**src/rtl/mode_switch_controller.sv**
```systemverilog
// Mode-change sequencer for the display datapath: synchronizes and debounces SW[1:0],
// then commits the new mode on a frame boundary with a detector clear and a blanking window.
module mode_switch_controller #(
  parameter int DEBOUNCE_CYCLES = 250000,
  parameter int BLANK_FRAMES    = 1
) (
  input  logic       clk,
  input  logic       reset,
  input  logic [1:0] sw_in,
  input  logic       frame_start,
  output logic [1:0] mode_out,
  output logic       detector_clear,
  output logic       output_blank,
  output logic       busy
);

  localparam int CW = $clog2(DEBOUNCE_CYCLES);
  localparam int BW = (BLANK_FRAMES > 0) ? $clog2(BLANK_FRAMES + 1) : 1;

  typedef enum logic [1:0] {IDLE, WAIT_FRAME, BLANK} state_t;

  logic [1:0]    sync1_reg, sw_s_reg, sw_norm;
  logic [1:0]    cand_reg, stable_reg, pending_reg;
  logic [CW-1:0] cnt_reg;
  logic [BW-1:0] bcnt_reg;
  state_t        state_reg;

  always_ff @(posedge clk or negedge reset) begin
    if (!reset) begin
      sync1_reg <= 2'b00;
      sw_s_reg  <= 2'b00;
    end else begin
      sync1_reg <= sw_in;
      sw_s_reg  <= sync1_reg;
    end
  end

  // Both 10 and 11 select ASCII, so fold them before debouncing.
  assign sw_norm = (sw_s_reg == 2'b11) ? 2'b10 : sw_s_reg;

  always_ff @(posedge clk or negedge reset) begin
    if (!reset) begin
      cand_reg   <= 2'b00;
      cnt_reg    <= '0;
      stable_reg <= 2'b00;
    end else if (sw_norm != cand_reg) begin
      cand_reg <= sw_norm;
      cnt_reg  <= '0;
    end else if (cnt_reg != CW'(DEBOUNCE_CYCLES - 1)) begin
      cnt_reg <= cnt_reg + CW'(1);
    end else begin
      stable_reg <= cand_reg;
    end
  end

  always_ff @(posedge clk or negedge reset) begin
    if (!reset) begin
      state_reg      <= IDLE;
      pending_reg    <= 2'b00;
      bcnt_reg       <= '0;
      mode_out       <= 2'b00;
      detector_clear <= 1'b0;
      output_blank   <= 1'b0;
      busy           <= 1'b0;
    end else begin
      detector_clear <= 1'b0;
      case (state_reg)
        IDLE: begin
          if (stable_reg != mode_out) begin
            pending_reg <= stable_reg;
            state_reg   <= WAIT_FRAME;
            busy        <= 1'b1;
          end
        end
        WAIT_FRAME: begin
          if (stable_reg == mode_out) begin
            state_reg <= IDLE;
            busy      <= 1'b0;
          end else begin
            pending_reg <= stable_reg;
            // The commit uses the pending value held during the frame_start cycle.
            if (frame_start) begin
              mode_out       <= pending_reg;
              detector_clear <= 1'b1;
              if (BLANK_FRAMES == 0) begin
                state_reg <= IDLE;
                busy      <= 1'b0;
              end else begin
                bcnt_reg     <= BW'(BLANK_FRAMES);
                state_reg    <= BLANK;
                output_blank <= 1'b1;
              end
            end
          end
        end
        BLANK: begin
          if (frame_start) begin
            bcnt_reg <= bcnt_reg - BW'(1);
            if (bcnt_reg == BW'(1)) begin
              state_reg    <= IDLE;
              output_blank <= 1'b0;
              busy         <= 1'b0;
            end
          end
        end
        default: begin
          state_reg    <= IDLE;
          output_blank <= 1'b0;
          busy         <= 1'b0;
        end
      endcase
    end
  end

endmodule

```
**config.mk**
```make
export PLATFORM = asap7
export DESIGN_NAME = mode_switch_controller
export DESIGN_NICKNAME = d
export VERILOG_FILES = /design/src/rtl/mode_switch_controller.sv
export SDC_FILE = /design/constraint.sdc
export NUM_CORES = 1
export LEC_CHECK = 0
export BUFFER_PORTS_ARGS = -buffer_cell BUFx4_ASAP7_75t_R
export CORE_UTILIZATION = 35
export CORNER = TC
export DETAILED_ROUTE_END_ITERATION = 8
export HOLD_SLACK_MARGIN = 8.0
export PLACE_DENSITY = 0.5
export SKIP_LAST_GASP = 1
export SYNTH_ARGS = -nofsm -noshare
export SYNTH_HDL_FRONTEND = slang
export SYNTH_SLANG_ARGS = --single-unit
```
**constraint.sdc**
```tcl
# times in ps, capacitances in fF
create_clock -name clk -period 910 [get_ports clk]
set_clock_uncertainty 10 [all_clocks]
set_input_delay 182 -clock clk [delete_from_list [all_inputs] [get_ports clk]]
set_output_delay 182 -clock clk [all_outputs]
set_load 2 [all_outputs]
```
Yosys cells after proc, flatten, opt, wreduce, memory -nomap -nowiden
Cells that the tools add are included.
{"block": "classes", "n_addsub": 2, "eq_ne": 14, "muxes": 25, "n_bitwise": 4, "reduce_logical": 11}
{"cell": "2-to-1 mux 18 bit", "count": 2}
{"cell": "adder 18 x 1 -> 18 bit, second input constant", "count": 1}
{"cell": "!= test 18 bit, second input constant", "count": 1}
{"cell": "2-to-1 mux 2 bit", "count": 8}
{"cell": "!= test 2 bit, second input constant", "count": 6}
{"cell": "AND reduction 4 bit", "count": 3}
{"cell": "2-to-1 mux 1 bit", "count": 10}
{"cell": "one-hot mux 1 bit (3 select lines)", "count": 2}
{"cell": "one-hot mux 2 bit (3 select lines)", "count": 1}
{"cell": "AND reduction 3 bit", "count": 2}
{"cell": "nonzero test 2 bit", "count": 3}
{"cell": "AND reduction 5 bit", "count": 1}
{"cell": "== test 2 bit, second input constant", "count": 2}
{"cell": "!= test 2 bit", "count": 2}
{"cell": "inverter 1 bit", "count": 4}
{"cell": "one-hot mux 2 bit (2 select lines)", "count": 1}
{"cell": "!= test 3 bit, second input constant", "count": 1}
{"cell": "== test 2 x 1 -> 1 bit, second input constant", "count": 1}
{"cell": "== test 2 bit", "count": 1}
{"cell": "logical NOT 2 bit", "count": 1}
{"cell": "one-hot mux 1 bit (2 select lines)", "count": 1}
{"cell": "AND reduction 2 bit", "count": 1}
{"cell": "subtractor 1 bit, second input constant", "count": 1}
{"block": "totals", "reg_bits": 36, "input_bits": 5, "out_inout_bits": 5, "word_cells": 68}

Longest topological paths before layout
Gate-level depths: netlist of the first run.
{"block": "logic_depth", "depth_word": 5, "mapped_depth": 6, "mapped_depth_nobuf": 5}

Least setup slack after synthesis of the first run
OpenSTA, ideal clock, no wires.
{"block": "synth_path", "path_type": "flip-flop to flip-flop", "startpoint": "reg cnt_reg[3]", "endpoint": "reg cnt_reg[17]", "arrival_time_ps": 282.3, "required_ps": 881.5, "slack_ps": 599.2, "stages_incl_launch_ff": 7, "n_path_buf": 1, "synth_period_minus_slack_ps": 310.8, "cell_sequence": "DFFASRHQNx1 > OR5x1 > BUFx3 > OR4x1 > OR3x1 > XOR2x2 > AND2x4"}
{"block": "synth_between", "elab_chain_cells": 3, "word_cells_on_any_way": 5}
{"item": "from (decl)", "line": "24", "source": "logic [CW-1:0] cnt_reg;"}
{"item": "from (signal assigned)", "line": "50", "source": "cnt_reg <= cnt_reg + CW'(1);"}
{"item": "adder 18 x 1 -> 18 bit", "line": "50"}
{"item": "2-to-1 mux 18 bit", "line": "49", "source": "end else if (cnt_reg != CW'(DEBOUNCE_CYCLES - 1)) begin"}
{"item": "2-to-1 mux 18 bit", "line": "46", "source": "end else if (sw_norm != cand_reg) begin"}
Parallel ways exist; a longest one is shown, timed or not. The select of a mux whose other input is x is not followed.
A chain may end at the register's enable or synchronous reset.

Worst setup path in the final report of the first run
{"block": "layout_path", "startpoint": "reg mode_out[1]", "endpoint": "out mode_out[1]"}
{"item": "from (decl)", "line": "11", "source": "output logic [1:0] mode_out,"}
{"item": "from (signal assigned)", "line": "83", "source": "mode_out <= pending_reg;"}
No word-level cell between the ends.

==> flow_metrics.py, run 1 <==
metrics = {
    "outcome": {
        "outcome": "completed",
    },
    "route": {
        "wl_m3_um": 191,
        "finalWirelength_um": 383,
        "drc": 0,
        "viasPerCell": 5.67,
        "firstDrtPassIters": 2,
        "drtIter0Drc": 16,
        "wl_per_cell_um": 1.41,
        "drt-m2-wl_um": 160,
        "vias": 1536,
        "ant_nets": 0,
        "route.m4.wl_um": 24,
        "top_layer": "M5",
    },
    "final_layout": {
        "fill_cells": 371,
        "seqCellArea_um2": 13.6,
        "layout.nets": 215,
        "syn2layout_area_growth_pct": 18.4,
        "multi_input_area_um2": 9.86,
        "stdcell_count": 271,
        "drive_above_1_share_pct": 24.6,
        "antennaDiodeCount": 0,
        "largest_reg_flops": 18,
        "fin_area_um2": 29.5,
    },
    "clocking": {
        "cts_tree": "built",
        "ctsResizeCount": 0,
        "cts_buffer_depth": 2,
        "cts_hold_buf": 0,
        "cts_buffers": 5,
        "cts_setup_buffers": 0,
        "clk_latency_ps": 53,
        "htree_levels": 2,
        "clkTransAtPathRegs_ps": 36,
        "cts_root_buf": "BUFx2",
        "cts_num_sinks": 36,
    },
    "flow_run": {
        "drv_cap": 0,
    },
    "pwr": {
        "p_seq_share_pct": 47.5,
        "max-vdd-ir-drop_mv": 0.501,
        "switchingPower_uw": 19.9,
        "clkPwrFrac_pct": 45.2,
        "internal_power_uw": 39.6,
        "comb_power_share_pct": 7.3,
        "power.density_mw_per_mm2": 2020,
        "power.total_uw": 59.5,
        "switching_share_pct": 33.4,
        "leakage_uw": 0.0204,
    },
    "global_routing": {
        "grt_pass1_vias": 1442,
        "grt_util_all_layers_pct": 4.57,
        "grt_max_degree": 37,
        "overflow": 0,
        "grt_pass1_wl_um": 648,
    },
    "synthesis": {
        "ys.warnings.count": 1,
        "seq_area_frac_synth_pct": 54.7,
        "yosys-top-cells-area": "DFFASRHQNx1 55%, OA21x2 6.1%, AND3x1 4.6%, NAND2x1 4.6%, INVx1 4.4%",
        "synth_area_per_cell_um2": 0.153,
        "ys_types": 25,
        "async_reset_ff_share_pct": 100,
        "synth_common_cells": "36 x DFFASRHQNx1, 25 x INVx1, 15 x OA21x2",
        "synthFlopType": "DFFASRHQNx1",
        "synth_top_area_cell": "DFFASRHQNx1",
        "syn_area_um2": 24.9,
        "syn-instance-count": 163,
        "synth_most_common_cell": "DFFASRHQNx1",
        "ys_ff_latch": 36,
        "synth_top_area_share_pct": 54.7,
    },
    "placement": {
        "io_buffers": 9,
        "routabilityCongestion": 0.530,
        "hpwl_um": 275,
        "dp_cells": 263,
        "placed_cell_area_um2": 28.8,
    },
    "critical_path": {
        "cp.required_ps": 718,
        "path_buf_inv": 2,
        "critPathTopFamily": "flip-flops",
        "cp-end-kind": "primary output",
        "startpoint_type": "register",
        "crit_slowest_cell": "DFFASRHQNx1",
        "path_cells": "INVx1 -> BUFx4",
        "critPathMaxStageDelay_ps": 70,
        "worstPathArrival_ps": 169,
        "worst-setup-path-type": "register to primary output",
        "cp_max_fo": 2,
    },
    "die": {
        "core_um2": 67.8,
        "die_width_um": 10.4,
        "start_util_pct": 36.8,
        "die_h_um": 10.4,
        "placementRows": 30,
        "dieArea_um2": 109,
        "io_pins": 10,
    },
    "timing": {
        "relSlewSlack_pct": 72.9,
        "fmax_ghz": 2.77,
        "finalCritPeriodShare_pct": 39.7,
        "hold_viol": 0,
        "finalSetupTns_ps": 0,
        "worstMarginPinSlew_ps": 86.8,
        "slew_viol_final": 0,
        "rsz0062_at_grt": "false",
        "final.min_clock_period_ps": 361,
        "setup_viol": 0,
        "worst_hold_slack_ps": 35.8,
    },
    "worst_hold_path": {
        "min_path_type": "register to register",
    },
}
-- final timing paths --
path | cells after the start | slack (ps) | end | from
min | 1 | 36 | sw_s_reg[0] | sync1_reg[0]
min reg2reg | 1 | 36 | sw_s_reg[0] | sync1_reg[0]
max in group asynchronous | 1 | 732 | cnt_reg[3] | reset
max | 2 | 549 | mode_out[1] | mode_out[1]
min in group asynchronous | 1 | 126 | bcnt_reg | reset
max reg2reg | 5 | 580 | cnt_reg[17] | cnt_reg[3]
-- metrics by stage --
stage	util, %	worst slack (ps)
2_1_floorplan	-	599
3_3_place_gp	42.5	590
3_5_place_dp	42.5	585
4_1_cts	43.6	545
5_1_grt	43.6	538
6_report	43.6	549
-- metal layers --
metal  vias to the layer above  GRT usage, %
M2                         887          10.0
M7                           -             0
M4                           9          1.69
M5                           0          1.22
M3                          44          9.32
M1                         596             -
M6                           0             0
-- power by group through the flow --
stage	combinational (uW)	clock, uW	sequential (uW)
floorplan	2.94	0	29.2
global placement	4.33	0	29.3
detailed placement	4.37	0	29.3
CTS	4.36	27.9	28.3
global route	4.71	28.7	28.3
finish	4.36	26.9	28.3
-- cell usage in the layout, fill, tap and decap left out --
master / count
XOR2x2: 3
AO21x1: 3
INVx1: 25
NOR2x1: 3
TIEHIx1: 36
INVx4: 1
OAI21x1: 3
AO22x1: 1
OR3x1: 9
OR5x1: 3
OA211x2: 1
DFFASRHQNx1: 36
NAND2x1: 13
AND2x2: 6
AOI21x1: 3
OR2x2: 5
OR4x1: 6
AND2x4: 1
AND3x1: 13
BUFx4: 9
BUFx8: 1
OA21x2: 15
NOR3x1: 2
AND4x1: 3
BUFx2: 6
MAJx2: 1
XNOR2x2: 3
-- worst register-to-register path, stage delays in order, from the launching register on --
cell and delay, ps:
DFFASRHQNx1 81, OR5x1 75, OR4x1 58, OR3x1 38, XOR2x2 37, AND2x4 18
-- area by class of cell --
type / instances / share of cell area, %
inverters: 25 / 3.70
flip-flops and latches: 36 / 46.2
tie cells: 36 / 5.33
well taps: 60 / 5.92
multi-input cells: 97 / 33.4
clock buffers: 7 / 2.07
repair buffers: 9 / 3.11
clock inverters: 1 / 0.296
-- kinds of logic after synthesis --
logic type               synth area share (%)
adder cells (fa/ha/maj)                 0.526
other                                   0.175
AND/OR/NAND/NOR                          24.1
buffers and inverters                    5.61
XOR/XNOR                                 3.86
AO/OA/AOI/OAI                            11.0
flip-flops                               54.7
(Power assumes the default switching activity.)
==> run 2: changes to the inputs <==
--- a/config.mk
+++ b/config.mk
@@ -5,12 +5,13 @@
 export SDC_FILE = /design/constraint.sdc
 export NUM_CORES = 1
 export LEC_CHECK = 0
+export ABC_AREA = 1
 export BUFFER_PORTS_ARGS = -buffer_cell BUFx4_ASAP7_75t_R
 export CORE_UTILIZATION = 35
 export CORNER = TC
 export DETAILED_ROUTE_END_ITERATION = 8
 export HOLD_SLACK_MARGIN = 8.0
-export PLACE_DENSITY = 0.5
+export PLACE_DENSITY = 0.51
 export SKIP_LAST_GASP = 1
 export SYNTH_ARGS = -nofsm -noshare
 export SYNTH_HDL_FRONTEND = slang
==> constraint.sdc (replaced) <==
# times in ps, capacitances in fF
create_clock -name clk -period 310 [get_ports clk]
set_clock_uncertainty 10 [all_clocks]
set_input_delay 62 -clock clk [delete_from_list [all_inputs] [get_ports clk]]
set_output_delay 62 -clock clk [all_outputs]
set_load 2 [all_outputs]
==> run 2 against run 1 <==
Net effect:
- wire length rose by 20%
- utilization is 1.5 points lower
- clock power grew to 2.8 times the previous value
- largest cell class is now multi-input gates
- power grew to 3.2 times the previous value
- critical path depth increased by 4
- synthesized area increased by 23%
- critical path type is now register to register
==> flow_metrics.py, run 2 <==
metrics = {
    "clocking": {
        "cts_root_buf": "BUFx2",
        "cts_hold_buf": 3,
        "cts_buffers": 5,
        "clk_latency_ps": 55,
        "cts_setup_buffers": 0,
        "ctsResizeCount": 0,
        "cts_num_sinks": 36,
        "cts_tree": "built",
        "cts_buffer_depth": 2,
        "htree_levels": 2,
        "clkTransAtPathRegs_ps": 39,
    },
    "route": {
        "ant_nets": 0,
        "route.m4.wl_um": 20,
        "drtIter0Drc": 36,
        "drt-m2-wl_um": 196,
        "viasPerCell": 5.33,
        "finalWirelength_um": 460,
        "drc": 0,
        "firstDrtPassIters": 2,
        "wl_per_cell_um": 1.35,
        "vias": 1819,
        "wl_m3_um": 234,
    },
    "synthesis": {
        "syn_area_um2": 30.6,
        "async_reset_ff_share_pct": 100,
        "yosys-top-cells-area": "DFFASRHQNx1 45%, NAND2x1 9.7%, NOR2x1 8.6%, INVx1 5.0%, OAI21x1 4.2%",
        "synth_area_per_cell_um2": 0.141,
        "synth_comb_area_leader": "simple AND/OR/NAND/NOR gates",
        "synth_most_common_cell": "DFFASRHQNx1",
        "synth_common_cells": "36 x DFFASRHQNx1, 35 x INVx1, 34 x NAND2x1",
        "ys_types": 31,
        "synth_top_area_share_pct": 44.6,
        "synthXorXnorAreaFrac_pct": 3.14,
        "syn-instance-count": 217,
        "ys.warnings.count": 1,
        "synthSimpleGateAreaFrac_pct": 31.4,
        "seq_area_frac_synth_pct": 44.6,
        "yosys.area_share.adder_pct": 0,
        "synthFlopType": "DFFASRHQNx1",
        "ys_ff_latch": 36,
        "synth_top_area_cell": "DFFASRHQNx1",
        "synth_compound_area_share_pct": 13.3,
    },
    "timing": {
        "relSlewSlack_pct": 71.4,
        "fmax_ghz": 3.60,
        "rsz0062_at_grt": "false",
        "slew_viol_final": 0,
        "finalCritPeriodShare_pct": 89.6,
        "worst_hold_slack_ps": 14.4,
        "hold_viol": 0,
        "fin_ws_ps": 32.2,
        "finalSetupTns_ps": 0,
        "worstMarginPinSlew_ps": 91.5,
        "setup_viol": 0,
        "final.min_clock_period_ps": 278,
    },
    "global_routing": {
        "grt_util_all_layers_pct": 5.02,
        "grtUsagem2_pct": 11.0,
        "m3_usage_pct": 10.5,
        "grt_pass1_wl_um": 812,
        "grt_pass1_vias": 1819,
        "overflow": 0,
        "top_usage_layer": "M2",
        "m4_usage_pct": 1.60,
        "grt_max_degree": 37,
    },
    "final_layout": {
        "layout.nets": 277,
        "largest_reg_flops": 18,
        "syn2layout_area_growth_pct": 17.0,
        "drive_above_1_share_pct": 20.9,
        "fill_cells": 453,
        "antennaDiodeCount": 0,
        "fin_area_um2": 35.8,
        "layout_common_cells": "36 x DFFASRHQNx1, 36 x TIEHIx1, 35 x INVx1, 34 x NAND2x1, 30 x NOR2x1",
    },
    "critical_path": {
        "cp-endpoint": "cnt_reg[13]",
        "worst-setup-path-type": "register to register",
        "cp-end-kind": "register",
        "r2r-end": "cnt_reg[13]",
        "startpoint_type": "register",
        "reg2reg_slack_ps": 32,
        "cp_max_fo": 7,
        "cp.required_ps": 340,
        "reg2reg_depth": 6,
        "startpoint": "cnt_reg[0]",
        "r2r-start": "cnt_reg[0]",
        "worstPathArrival_ps": 308,
    },
    "placement": {
        "routabilityCongestion": 0.485,
        "placed_cell_area_um2": 34.9,
        "io_buffers": 9,
        "hpwl_um": 348,
        "dpl_worst_slack_ps": 38.7,
    },
    "die": {
        "start_util_pct": 35.9,
        "dieArea_um2": 129,
        "core_um2": 85.3,
        "die_width_um": 11.4,
        "io_pins": 10,
        "die_h_um": 11.4,
        "placementRows": 34,
    },
    "outcome": {
        "outcome": "completed",
    },
    "pwr": {
        "power.total_uw": 193,
        "max-vdd-ir-drop_mv": 1.49,
        "power.density_mw_per_mm2": 5380,
        "leakage_uw": 0.0238,
    },
    "worst_hold_path": {
        "min_path_type": "input pin to register",
    },
    "flow_run": {
        "drv_cap": 0,
    },
}
run 2: how the worst min path moves through the flow:
stage	start	end	slack (ps)	depth (start not counted)
3_5_place_dp	sync1_reg[1]	sw_s_reg[1]	38	1
2_1_floorplan	reset	bcnt_reg	31	0
3_3_place_gp	sync1_reg[1]	sw_s_reg[1]	38	1
6_report	sw_in[0]	sync1_reg[0]	14	2
4_1_cts	sw_in[1]	sync1_reg[1]	12	2
5_1_grt	sw_in[0]	sync1_reg[0]	8	2
run 2: per-stage QoR:
stage / std cells / utilization, %
CTS: 340 / 41.9
global route: 341 / 42.0
finish: 341 / 42.0
detailed placement: 329 / 40.9
global placement: 329 / 40.9
floorplan: 252 / -
run 2: cell families after synthesis:
logic type	after synthesis
other	1
and+or+nand+nor	95
xor gates and xnor gates	6
AOI/OAI and AO/OA	37
DFF	36
buffers and inverters	42
run 2: where the power goes:
group	internal, uW	leakage [uW]	switching, uW	total, uW
Combinational	10.2	0.0178	17.4	27.7
Sequential	86.9	0.00537	3.16	90.1
Clock	21.8	0.000674	53.3	75.1
run 2: metal layers:
| layer | part of all wire (%) | up-vias |
|---|---|---|
| M4 | 4.3 | 11 |
| M2 | 43 | 1030 |
| M7 | 0 | - |
| M5 | 2.0 | 0 |
| M6 | 0 | 0 |
| M1 | - | 740 |
| M3 | 51 | 38 |
run 2: worst max-delay path: stages, from the launching register on:
cell	delay, ps
DFFASRHQNx1	77
NOR2x1	35
NAND2x1	31
NOR3x1	42
NAND2x1	24
AND2x2	23
AND2x2	19
run 2: area by class of cell:
| type | count | area (um2) | share of cell area, % |
|---|---|---|---|
| Tap cell | 68 | 1.98 | 5.53 |
| Timing Repair Buffer | 16 | 1.47 | 4.11 |
| Inverter | 39 | 1.85 | 5.17 |
| Tie cell | 36 | 1.57 | 4.39 |
| Sequential cell | 36 | 13.6 | 38.1 |
| Clock buffer | 5 | 0.365 | 1.02 |
| Multi-Input combinational cell | 138 | 14.7 | 40.9 |
| Clock inverter | 3 | 0.277 | 0.773 |
==> run 3: changes to the inputs <==
--- a/config.mk
+++ b/config.mk
@@ -12,6 +12,7 @@
 export DETAILED_ROUTE_END_ITERATION = 8
 export HOLD_SLACK_MARGIN = 8.0
 export PLACE_DENSITY = 0.51
+export REMOVE_ABC_BUFFERS = 1
 export SKIP_LAST_GASP = 1
 export SYNTH_ARGS = -nofsm -noshare
 export SYNTH_HDL_FRONTEND = slang
==> run 3 against run 2 <==
Net effect:
- sequential share of layout area rose by 0.078 points
- clock power increased by 11%
- register-to-register slack is essentially flat
- utilization decreased by 0.085 points
- clock-buffer cell count rose by 1
- wire length is 0.87% lower
- critical path depth unchanged
- fmax about the same
- die area is the same
- final area down 0.20%
- global-route usage fell by 0.16 points
- sequential power barely moved
- critical path type unchanged
- critical endpoint unchanged
==> flow_metrics.py, run 3 (same netlist as run 2, synthesis figures left out) <==
metrics = {
    "final_layout": {
        "fill_cells": 458,
        "layout_common_cells": "36 x DFFASRHQNx1, 36 x TIEHIx1, 35 x INVx1, 34 x NAND2x1, 30 x NOR2x1",
        "antennaDiodeCount": 0,
        "layout.nets": 275,
        "largest_reg_flops": 18,
        "syn2layout_area_growth_pct": 16.8,
        "drive_above_1_share_pct": 20.3,
        "fin_area_um2": 35.8,
    },
    "global_routing": {
        "overflow": 0,
        "grt_pass1_vias": 1738,
        "grt_pass1_wl_um": 783,
        "grt_max_degree": 37,
        "grt_util_all_layers_pct": 4.86,
    },
    "critical_path": {
        "cp-end-kind": "register",
        "cp.required_ps": 339,
        "path_buf_inv": 0,
        "path_cells": "NOR2x1 -> NAND2x1 -> NOR3x1 -> NAND2x1 -> AND2x2 -> AND2x2",
        "worstPathArrival_ps": 307,
        "worst-setup-path-type": "register to register",
        "cp_max_fo": 7,
        "r2r-start": "cnt_reg[0]",
        "startpoint_type": "register",
        "startpoint": "cnt_reg[0]",
        "critPathMaxStageDelay_ps": 76,
        "critPathTopFamily": "simple AND/OR/NAND/NOR gates",
        "crit_slowest_cell": "DFFASRHQNx1",
    },
    "route": {
        "firstDrtPassIters": 2,
        "viasPerCell": 5.22,
        "wl_per_cell_um": 1.35,
        "finalWirelength_um": 456,
        "drc": 0,
        "vias": 1771,
        "ant_nets": 0,
        "drtIter0Drc": 33,
    },
    "clocking": {
        "cts_root_buf": "BUFx2",
        "clk_latency_ps": 54,
        "cts_setup_buffers": 0,
        "cts_hold_buf": 3,
        "ctsResizeCount": 0,
        "cts_buffers": 5,
        "cts_num_sinks": 36,
        "htree_levels": 2,
        "clkTransAtPathRegs_ps": 36,
        "cts_buffer_depth": 2,
        "cts_tree": "built",
    },
    "timing": {
        "fin_ws_ps": 32.3,
        "finalSetupTns_ps": 0,
        "worst_hold_slack_ps": 16.1,
        "fmax_ghz": 3.60,
        "rsz0062_at_grt": "false",
        "final.min_clock_period_ps": 278,
        "finalCritPeriodShare_pct": 89.6,
        "worstMarginPinSlew_ps": 87.8,
        "slew_viol_final": 0,
        "hold_viol": 0,
        "relSlewSlack_pct": 72.6,
        "setup_viol": 0,
    },
    "worst_hold_path": {
        "min_path_type": "input pin to register",
        "min_from": "sw_in[1]",
    },
    "die": {
        "die_h_um": 11.4,
        "dieArea_um2": 129,
        "placementRows": 34,
        "start_util_pct": 35.9,
        "core_um2": 85.3,
        "io_pins": 10,
        "die_width_um": 11.4,
    },
    "pwr": {
        "leakage_uw": 0.0237,
        "power.density_mw_per_mm2": 5610,
        "max-vdd-ir-drop_mv": 1.30,
    },
    "placement": {
        "placed_cell_area_um2": 34.8,
        "hpwl_um": 343,
        "routabilityCongestion": 0.491,
        "io_buffers": 9,
        "dpl_worst_slack_ps": 39.3,
    },
    "flow_run": {
        "drv_cap": 0,
    },
    "outcome": {
        "outcome": "completed",
    },
}
[run 3: final cells by class]
| type | count | area [um2] | area share, % |
|---|---|---|---|
| clock buffer | 6 | 0.569 | 1.59 |
| clock inverter | 2 | 0.160 | 0.448 |
| inverter | 39 | 1.85 | 5.18 |
| multi-input combinational | 138 | 14.7 | 41.0 |
| sequential | 36 | 13.6 | 38.2 |
| tap | 68 | 1.98 | 5.54 |
| tie | 36 | 1.57 | 4.40 |
| timing repair buffer | 14 | 1.31 | 3.67 |
[run 3: path summary, 6_finish.rpt]
kind	endpoint	slack, ps	cells after the start
worst min register to register	sw_s_reg[1]	35	1
max in group asynchronous	pending_reg[0]	239	2
worst max register to register	cnt_reg[13]	32	6
worst min-delay path	sync1_reg[1]	16	2
min in group asynchronous	cnt_reg[8]	22	2
worst max-delay path	cnt_reg[13]	32	6
[run 3: per-layer routing]
metal | global-route usage [%] | routed length [um] | vias up
M1 | - | - | 736
M2 | 10.8 | 198 | 991
M3 | 9.84 | 228 | 33
M4 | 1.50 | 18 | 11
M5 | 1.62 | 11 | 0
M6 | 0 | 0 | 0
M7 | 0 | 0 | -
[run 3: worst register-to-register path: stages, from the launching register on]
cell and delay [ps]:
DFFASRHQNx1 76, NOR2x1 36, NAND2x1 31, NOR3x1 43, NAND2x1 25, AND2x2 23
AND2x2 19
[run 3: power by group]
| part | switching, uW | leakage, uW | internal (uW) |
|---|---|---|---|
| Sequential | 3.22 | 0.00537 | 87.0 |
| Clock | 50.1 | 0.000827 | 32.8 |
| Combinational | 17.3 | 0.0175 | 10.1 |
| Total | 70.6 | 0.0237 | 130 |
[run 3: through the flow]
| stage | std cells | power (uW) | utilization [%] |
|---|---|---|---|
| after floorplan | 249 | 112 | - |
| after global placement | 328 | 120 | 40.8 |
| after detailed placement | 328 | 120 | 40.8 |
| after CTS | 339 | 204 | 41.9 |
| after global routing | 339 | 209 | 41.9 |
| final | 339 | 201 | 41.9 |
